## config.mk

```make
export PLATFORM = asap7
export DESIGN_NAME = mac_vec_array_flat
export DESIGN_NICKNAME = d
export VERILOG_FILES = /design/src/rtl/mac_vec_array_if.sv /design/src/rtl/mac_vec_array.sv /design/src/flat_wrapper.sv
export SDC_FILE = /design/constraint.sdc
export NUM_CORES = 2
export LEC_CHECK = 0
export BUFFER_PORTS_ARGS = -buffer_cell BUFx2_ASAP7_75t_R
export CORE_ASPECT_RATIO = 1.2
export CORE_MARGIN = 1.5
export CORE_UTILIZATION = 50
export CORNER = TC
export CTS_BUF_LIST = BUFx8_ASAP7_75t_R BUFx16f_ASAP7_75t_R
export CTS_CLUSTER_DIAMETER = 25
export DETAILED_ROUTE_END_ITERATION = 12
export PLACE_DENSITY = 0.69
export SLEW_MARGIN = 10
export SYNTH_ARGS = -nofsm -noshare
export SYNTH_HDL_FRONTEND = slang
export SYNTH_SLANG_ARGS = --single-unit
```

## constraint.sdc

```tcl
# times in ps, capacitances in fF
create_clock -name CLK -period 1310 [get_ports CLK]
set_input_delay 65.5 -clock CLK [delete_from_list [all_inputs] [get_ports CLK]]
set_output_delay 65.5 -clock CLK [all_outputs]
set_load 2 [all_outputs]
```

## src/rtl/mac_vec_array_if.sv

```systemverilog
// Bus bundle for mac_vec_array: vector-pair input, block-read handshake,
// external 2-port memory write/read ports and the streamed result output.
//   master : environment side (drives vector pairs, block-read requests,
//            memory read data)
//   slave  : mac_vec_array side
// Handshake rule for both EN_mac/RDY_mac and EN_blockRead/RDY_blockRead:
// a request transfers on a posedge where EN and RDY are both 1. RDY is a
// registered output and never depends on EN in the same cycle. A request
// made while RDY is 0 is dropped, not held.
// Strobes EN_writeMem, EN_readMem and VALID_memVal are single-cycle
// qualifiers for their address/data buses.
interface mac_vec_array_if #(
    parameter int LANES  = 4,
    parameter int IN_W   = 16,
    parameter int ACC_W  = 32,
    parameter int DEPTH  = 64,
    parameter int ADDR_W = $clog2(DEPTH)
);
    logic                  EN_mac;
    logic [LANES*IN_W-1:0] mac_vectA;
    logic [LANES*IN_W-1:0] mac_vectB;
    logic                  mac_acc;
    logic                  mac_sat;
    logic                  RDY_mac;
    logic                  EN_blockRead;
    logic                  RDY_blockRead;
    logic                  EN_writeMem;
    logic [ADDR_W-1:0]     writeMem_addr;
    logic [ACC_W-1:0]      writeMem_val;
    logic                  EN_readMem;
    logic [ADDR_W-1:0]     readMem_addr;
    logic [ACC_W-1:0]      readMem_val;
    logic                  VALID_memVal;
    logic [ACC_W-1:0]      memVal_data;
    logic [1:0]            dbg_state;   // FSM state, for debug and checkers

    modport master (
        output EN_mac, mac_vectA, mac_vectB, mac_acc, mac_sat,
        output EN_blockRead, readMem_val,
        input  RDY_mac, RDY_blockRead, EN_writeMem, writeMem_addr, writeMem_val,
        input  EN_readMem, readMem_addr, VALID_memVal, memVal_data, dbg_state
    );

    modport slave (
        input  EN_mac, mac_vectA, mac_vectB, mac_acc, mac_sat,
        input  EN_blockRead, readMem_val,
        output RDY_mac, RDY_blockRead, EN_writeMem, writeMem_addr, writeMem_val,
        output EN_readMem, readMem_addr, VALID_memVal, memVal_data, dbg_state
    );
endinterface

```

## src/rtl/mac_vec_array.sv

```systemverilog
// mac_vec_array: LANES-wide unsigned dot-product MAC. Each accepted vector
// pair produces one ACC_W result (optionally accumulated onto the previous
// result of the block, optionally saturated) written in order to addresses
// 0..DEPTH-1 of an external 2-port memory. A full block is streamed back on
// request as a contiguous DEPTH-beat VALID burst, then the next block fills.
// Ports:
//   CLK  - clock, all logic on posedge
//   RST  - synchronous reset, active-high
//   bus  - mac_vec_array_if.slave (vector input, block read, memory ports,
//          streamed output, debug state)
module mac_vec_array #(
    parameter int LANES   = 4,
    parameter int IN_W    = 16,
    parameter int ACC_W   = 32,
    parameter int DEPTH   = 64,
    parameter int ADDR_W  = $clog2(DEPTH),
    parameter int MEM_LAT = 1
) (
    input  logic           CLK,
    input  logic           RST,
    mac_vec_array_if.slave bus
);
    localparam int PROD_W = 2 * IN_W;
    localparam int DOT_W  = PROD_W + $clog2(LANES);
    // One spare bit above the wider of dot/acc so dot + acc never loses its
    // carry before the saturation test.
    localparam int SUM_W  = ((DOT_W > ACC_W) ? DOT_W : ACC_W) + 1;
    localparam logic [ADDR_W-1:0] LAST = ADDR_W'(DEPTH - 1);

    typedef enum logic [1:0] {
        FILL  = 2'd0,
        DRAIN = 2'd1,
        READY = 2'd2,
        READ  = 2'd3
    } state_t;

    state_t              state;
    logic                rdy_mac;
    logic                rdy_block_read;
    logic [ADDR_W-1:0]   fill_idx;

    logic                s1_valid;
    logic                s1_acc;
    logic                s1_sat;
    logic [ADDR_W-1:0]   s1_addr;
    logic [PROD_W-1:0]   s1_prod [LANES];

    logic [ACC_W-1:0]    acc_reg;
    logic                en_write_mem;
    logic [ADDR_W-1:0]   write_addr;
    logic [ACC_W-1:0]    write_val;

    logic                en_read_mem;
    logic [ADDR_W-1:0]   read_addr;
    logic [MEM_LAT-1:0]  rd_pipe;     // tracks reads in flight in the memory
    logic [ADDR_W-1:0]   beat_idx;
    logic                valid_mem_val;
    logic [ACC_W-1:0]    mem_val_data;

    logic [SUM_W-1:0]    sum;
    logic [ACC_W-1:0]    result;
    logic                accept_mac;
    logic                accept_read;

    assign accept_mac  = bus.EN_mac && rdy_mac;
    assign accept_read = bus.EN_blockRead && rdy_block_read;

    // Stage 2 arithmetic: add-tree over the registered products plus the
    // optional running accumulator, then clamp or wrap to ACC_W.
    always_comb begin
        sum = '0;
        for (int i = 0; i < LANES; i++) begin
            sum = sum + SUM_W'(s1_prod[i]);
        end
        if (s1_acc) begin
            sum = sum + SUM_W'(acc_reg);
        end
        result = sum[ACC_W-1:0];
        if (s1_sat && (|sum[SUM_W-1:ACC_W])) begin
            result = '1;
        end
    end

    always_ff @(posedge CLK) begin
        if (RST) begin
            state          <= FILL;
            rdy_mac        <= 1'b0;
            rdy_block_read <= 1'b0;
            fill_idx       <= '0;
            s1_valid       <= 1'b0;
            s1_acc         <= 1'b0;
            s1_sat         <= 1'b0;
            s1_addr        <= '0;
            for (int i = 0; i < LANES; i++) begin
                s1_prod[i] <= '0;
            end
            acc_reg        <= '0;
            en_write_mem   <= 1'b0;
            write_addr     <= '0;
            write_val      <= '0;
            en_read_mem    <= 1'b0;
            read_addr      <= '0;
            rd_pipe        <= '0;
            beat_idx       <= '0;
            valid_mem_val  <= 1'b0;
            mem_val_data   <= '0;
        end else begin
            // Stage 1: register per-lane products and the per-pair modes.
            s1_valid <= accept_mac;
            if (accept_mac) begin
                for (int i = 0; i < LANES; i++) begin
                    s1_prod[i] <= PROD_W'(bus.mac_vectA[i*IN_W +: IN_W])
                                * PROD_W'(bus.mac_vectB[i*IN_W +: IN_W]);
                end
                s1_acc  <= bus.mac_acc;
                s1_sat  <= bus.mac_sat;
                s1_addr <= fill_idx;
            end

            // Stage 2: issue the write; the accumulator follows the written value.
            en_write_mem <= s1_valid;
            if (s1_valid) begin
                write_addr <= s1_addr;
                write_val  <= result;
                acc_reg    <= result;
            end

            // Read return path: memory data is registered once more.
            rd_pipe       <= MEM_LAT'({rd_pipe, en_read_mem});
            valid_mem_val <= rd_pipe[MEM_LAT-1];
            mem_val_data  <= rd_pipe[MEM_LAT-1] ? bus.readMem_val : '0;

            case (state)
                FILL: begin
                    rdy_mac <= 1'b1;
                    if (accept_mac) begin
                        fill_idx <= fill_idx + ADDR_W'(1);
                        if (fill_idx == LAST) begin
                            rdy_mac <= 1'b0;
                            state   <= DRAIN;
                        end
                    end
                end
                DRAIN: begin
                    // Stage 1 empty means the last write is on the bus now.
                    if (!s1_valid) begin
                        state          <= READY;
                        rdy_block_read <= 1'b1;
                    end
                end
                READY: begin
                    if (accept_read) begin
                        state          <= READ;
                        rdy_block_read <= 1'b0;
                        en_read_mem    <= 1'b1;
                        read_addr      <= '0;
                        beat_idx       <= '0;
                    end
                end
                READ: begin
                    if (en_read_mem) begin
                        if (read_addr == LAST) begin
                            en_read_mem <= 1'b0;
                        end else begin
                            read_addr <= read_addr + ADDR_W'(1);
                        end
                    end
                    if (valid_mem_val) begin
                        beat_idx <= beat_idx + ADDR_W'(1);
                        if (beat_idx == LAST) begin
                            state    <= FILL;
                            fill_idx <= '0;
                            acc_reg  <= '0;
                            rdy_mac  <= 1'b1;
                        end
                    end
                end
                default: state <= FILL;
            endcase
        end
    end

    assign bus.RDY_mac       = rdy_mac;
    assign bus.RDY_blockRead = rdy_block_read;
    assign bus.EN_writeMem   = en_write_mem;
    assign bus.writeMem_addr = write_addr;
    assign bus.writeMem_val  = write_val;
    assign bus.EN_readMem    = en_read_mem;
    assign bus.readMem_addr  = read_addr;
    assign bus.VALID_memVal  = valid_mem_val;
    assign bus.memVal_data   = mem_val_data;
    assign bus.dbg_state     = state;
endmodule

```

## src/flat_wrapper.sv

```systemverilog
// flat-port wrapper written by rule: the top's interface ports become plain ports
module mac_vec_array_flat 
#(
    parameter int LANES   = 4,
    parameter int IN_W    = 16,
    parameter int ACC_W   = 32,
    parameter int DEPTH   = 64,
    parameter int ADDR_W  = $clog2(DEPTH),
    parameter int MEM_LAT = 1
)
  (CLK, RST, bus_EN_mac, bus_mac_vectA, bus_mac_vectB, bus_mac_acc, bus_mac_sat, bus_EN_blockRead, bus_readMem_val, bus_RDY_mac, bus_RDY_blockRead, bus_EN_writeMem, bus_writeMem_addr, bus_writeMem_val, bus_EN_readMem, bus_readMem_addr, bus_VALID_memVal, bus_memVal_data, bus_dbg_state);
  mac_vec_array_if #(.LANES(LANES), .IN_W(IN_W), .ACC_W(ACC_W), .DEPTH(DEPTH), .ADDR_W(ADDR_W)) bus_i ();
  input  logic CLK;
  input  logic RST;
  input wire logic [$bits(bus_i.EN_mac)-1:0] bus_EN_mac;
  input wire logic [$bits(bus_i.mac_vectA)-1:0] bus_mac_vectA;
  input wire logic [$bits(bus_i.mac_vectB)-1:0] bus_mac_vectB;
  input wire logic [$bits(bus_i.mac_acc)-1:0] bus_mac_acc;
  input wire logic [$bits(bus_i.mac_sat)-1:0] bus_mac_sat;
  input wire logic [$bits(bus_i.EN_blockRead)-1:0] bus_EN_blockRead;
  input wire logic [$bits(bus_i.readMem_val)-1:0] bus_readMem_val;
  output wire logic [$bits(bus_i.RDY_mac)-1:0] bus_RDY_mac;
  output wire logic [$bits(bus_i.RDY_blockRead)-1:0] bus_RDY_blockRead;
  output wire logic [$bits(bus_i.EN_writeMem)-1:0] bus_EN_writeMem;
  output wire logic [$bits(bus_i.writeMem_addr)-1:0] bus_writeMem_addr;
  output wire logic [$bits(bus_i.writeMem_val)-1:0] bus_writeMem_val;
  output wire logic [$bits(bus_i.EN_readMem)-1:0] bus_EN_readMem;
  output wire logic [$bits(bus_i.readMem_addr)-1:0] bus_readMem_addr;
  output wire logic [$bits(bus_i.VALID_memVal)-1:0] bus_VALID_memVal;
  output wire logic [$bits(bus_i.memVal_data)-1:0] bus_memVal_data;
  output wire logic [$bits(bus_i.dbg_state)-1:0] bus_dbg_state;
  assign bus_i.EN_mac = bus_EN_mac;
  assign bus_i.mac_vectA = bus_mac_vectA;
  assign bus_i.mac_vectB = bus_mac_vectB;
  assign bus_i.mac_acc = bus_mac_acc;
  assign bus_i.mac_sat = bus_mac_sat;
  assign bus_i.EN_blockRead = bus_EN_blockRead;
  assign bus_i.readMem_val = bus_readMem_val;
  assign bus_RDY_mac = bus_i.RDY_mac;
  assign bus_RDY_blockRead = bus_i.RDY_blockRead;
  assign bus_EN_writeMem = bus_i.EN_writeMem;
  assign bus_writeMem_addr = bus_i.writeMem_addr;
  assign bus_writeMem_val = bus_i.writeMem_val;
  assign bus_EN_readMem = bus_i.EN_readMem;
  assign bus_readMem_addr = bus_i.readMem_addr;
  assign bus_VALID_memVal = bus_i.VALID_memVal;
  assign bus_memVal_data = bus_i.memVal_data;
  assign bus_dbg_state = bus_i.dbg_state;
  mac_vec_array #(.LANES(LANES), .IN_W(IN_W), .ACC_W(ACC_W), .DEPTH(DEPTH), .ADDR_W(ADDR_W), .MEM_LAT(MEM_LAT)) u_core (.CLK(CLK), .RST(RST), .bus(bus_i));
endmodule
```

==> metrics.md <==
| Metric | Value |
|---|---|
| Outcome | complete, no violations |
| Placed Cells | between 6000 and 7000 |
| CTS Sinks | 265 |
| Pin count of the biggest net entering global routing | 77 |
| Overall power | 5.75 mW |
| RSZ-0062 raised after global routing | no |
| Bufs on Longest Clock Path | 3 |
| PD cells | between 7000 and 8000 nW/µm² |
| Vias per cell | 7.23 |
| Routed wire length per instance | about 2.2 µm |
| I/O pins | 249 |
| First-pass GRT wire length | 25000 µm |
| Max VDD drop | approximately 5.7 mV |
| Die ar. | 1730 µm² |
| WP data required | 1384 ps |
| GR Overflow Total | 0 |
| Post-Syn Area | 746 µm² |
| Fraction of layout cells with a size suffix above 1 | 41.5% |
| Crit-path max FO | 22 |
| Syn nets | 7520 |
| Fin crit share | 92.0% |
| WL M3 | 8440 µm |
| All-layer global routing usage | a little over a tenth |
| CTS Root Cell | BUFx8 |
| Top layer in use | M7 |
| Nets | between 7000 and 8000 |
| Sw Pwr | 2.78 mW |
| Synth cell types | 50 |
| Final HPWL DP | 12700 µm |
| Clk_skew | 9.16 ps |
| Final instance count without filler cells | 6974 |
| Fillers | ~8000 |
| H-tree levels | 1 |
| Crit Path Category | reg2reg |
| TritonCTS clock tree | done |
| Clock buffer count from CTS | 16 |
| Fraction of registers with async set/reset | 0% |
| M2 wire length | ~5500 µm |
| Hold Path Class | in2reg |
| Die Wd | roughly 38 µm |
| CP endpoint kind | register |
| Cell Area, Placed | 755 µm² |
| Antenna cells | 0 |
| Post-CTS resize count | 0 |
| Internal power | 2.96 mW |
| Area grow syn2layout | 2.34% |
| Relative slew slack | around an eighth |
| Row Count | 156 |
| Syn Inst Count | 6554 |
| Worst-skew pair later-pin latency | roughly 89 ps |
| Top reg by flops | u_core.s1_prod |
| WP data arrival | ~1300 ps |
| M4 Wirelength | 1290 µm |
| Startpoint Class | register |
| Fin. max-slew vios | 0 |
| Sw frac | between 40% and 50% |
| Final setup fails | 0 |
| Setup_tns | 0 ps |
| Syn avg cell area | between 0.1 and 0.15 µm² |
| Flops & latches, synth | 265 |
| # DRC | 0 |
| IO Port Bufs | 248 |
| Max-Cap Viols | 0 |
| Initial Util | 50.3% |
| Final instance area | 764 µm² |
| Top_reg_cell synth | DFFHQNx1 |
| Max reg flops | 128 |
| Vias in the first global route | 48866 |
| Post-route ant nets | 0 |
| Clock transition at path regs | around 18 ps |
| Total routed wirelength | roughly 16000 µm |
| Critical-path top delay cell | FAx1 |
| Kind of cell adding the most delay to the critical path | compound AO/OA/AOI/OAI gates |
| Leak | 584 nW |
| Synth Warn # | 1 |
| Tightest Pin Transition | 282 ps |
| Post-synthesis sequential area ratio | between 10 and 15% |
| WP buf/inv | 1 |
| Min Tclk post-route | around 1200 ps |
| Final RePlAce weighted congestion | between 0.6 and 0.7 |
| Clk pwr share | 3.2% |
| Final hold viol count | 0 |
| Logic gate share of total power | 90.9% |
| Pre-Repair DR Iteration Count | 6 |
| Most frequent CP cell | OA21x2 |
| Max Clk Rate | a little over 800 MHz |
| Sequential share of power | 5.9% |
| Iter 0 DRT Violations | 1143 |
| Core area | between 1000 and 1500 µm² |
| Crit-path max cell delay | 108 ps |
| Via count | approximately 50000 |
| Die H | about 45 µm |
[per-layer routing]
| layer | vias up | track usage [%] |
|---|---|---|
| M7 | - | 0 |
| M6 | 2 | 0 |
| M5 | 2 | 1.34 |
| M4 | 288 | 1.46 |
| M3 | 2530 | 24.5 |
| M2 | 29300 | 24.6 |
| M1 | 18311 | - |
[layout by cell type, fill, tap and decap left out, types with 5 or more instances in the layout]
| cell type | instances |
|---|---|
| MAJx2 | 136 |
| XNOR2x2 | 453 |
| DFFHQNx1 | 264 |
| OA22x2 | 24 |
| OR2x2 | 141 |
| AO21x1 | 162 |
| NOR3x1 | 9 |
| OR3x1 | 118 |
| AND3x1 | 78 |
| AOI22x1 | 9 |
| AOI211x1 | 70 |
| AO22x1 | 28 |
| OA221x2 | 5 |
| BUFx2 | 280 |
| NAND2x1 | 316 |
| FAx1 | 800 |
| AOI221x1 | 18 |
| OAI21x1 | 50 |
| OA31x2 | 16 |
| AOI21x1 | 61 |
| OA211x2 | 125 |
| BUFx16f | 15 |
| AND2x2 | 1116 |
| AO32x1 | 21 |
| OR4x1 | 39 |
| AO221x1 | 30 |
| AND4x1 | 59 |
| OA21x2 | 129 |
| AND2x4 | 18 |
| XNOR2x1 | 6 |
| AO31x2 | 6 |
| INVx1 | 1456 |
| BUFx3 | 11 |
| OAI22x1 | 64 |
| XOR2x2 | 216 |
| NOR2x1 | 172 |
| NAND3x1 | 14 |
| AO211x2 | 10 |
[cell families (layout without fill, tap and decap cells)]
group	count (synthesis)	after routing	synth area share [%]
and+or+nand+nor	2096	2096	25.2
buffers and inverters	1745	1774	11.5
AOI/OAI and AO/OA	835	835	14.1
adders and majority gates	936	936	24.3
DFF	265	265	10.4
xor gates and xnor gates	677	677	14.6
[synth_stat cells (125+ instances only)]
| cell | number | area [µm²] |
|---|---|---|
| INVx1 | 1454 | 63.6 |
| AND2x2 | 1116 | 97.6 |
| FAx1 | 800 | 163 |
| XNOR2x2 | 453 | 72.7 |
| NAND2x1 | 316 | 27.6 |
| BUFx2 | 269 | 19.6 |
| DFFHQNx1 | 265 | 77.3 |
| XOR2x2 | 216 | 34.6 |
| NOR2x1 | 172 | 15.0 |
| AO21x1 | 163 | 14.3 |
| OR2x2 | 141 | 12.3 |
| MAJx2 | 136 | 17.8 |
| OA21x2 | 129 | 13.2 |
| OA211x2 | 125 | 14.6 |
[area by class of cell]
cell class	instances	area [µm²]	share of cell area, %
Inverter	1454	63.6	8.33
Clock inverter	10	1.36	0.178
Timing Repair Buffer	292	21.5	2.82
Tap cell	391	11.4	1.49
Clock buffer	18	5.34	0.699
Sequential cell	265	77.3	10.1
Multi-Input combinational cell	4544	583	76.4
[what timing repair did]
item,CTS,global route
setup buffers,0,0
hold buffers,32,0
endpoints found under the hold margin,32,0
[through the flow]
| step | utilization, % | hold WS (ps) | setup slack [ps] |
|---|---|---|---|
| 2_1_floorplan | - | 50.5 | 202 |
| 3_3_place_gp | 50.9 | 51.9 | 136 |
| 3_5_place_dp | 50.9 | 52.1 | 122 |
| 4_1_cts | 51.5 | 5.29 | 109 |
| 5_1_grt | 51.5 | 5.18 | 70.3 |
| 6_report | 51.5 | 11.9 | 104 |
[path summary, 6_finish.rpt]
kind / startpoint / depth (start not counted) / to / slack (ps)
setup reg to reg: u_core.s1_prod[0][0] / 31 / u_core.bus.writeMem_val[21] / 104
setup / recovery: u_core.s1_prod[0][0] / 31 / u_core.bus.writeMem_val[21] / 104
hold / removal: bus_mac_acc / 2 / u_core.s1_acc / 12
hold reg to reg: u_core.s1_prod[0][107] / 1 / u_core.s1_prod[0][107] / 52
[power by group through the flow]
stage	Combinational [mW]	Clock [mW]	Sequential (mW)
after floorplan	4.73	0	0.339
after global placement	5.22	0	0.348
after detailed placement	5.24	0	0.348
after CTS	5.26	0.186	0.340
after global routing	5.48	0.193	0.342
final	5.23	0.183	0.340
[worst reg2reg max path, delay by kind of cell, from the launching register on]
family	cells	stage delay, ps
flops	1	68
simple gates	7	222
xor+xnor	3	130
buf+inv	1	64
compound gates	17	534
fa+ha+maj	3	174
Power figures use the tool's default switching activity.
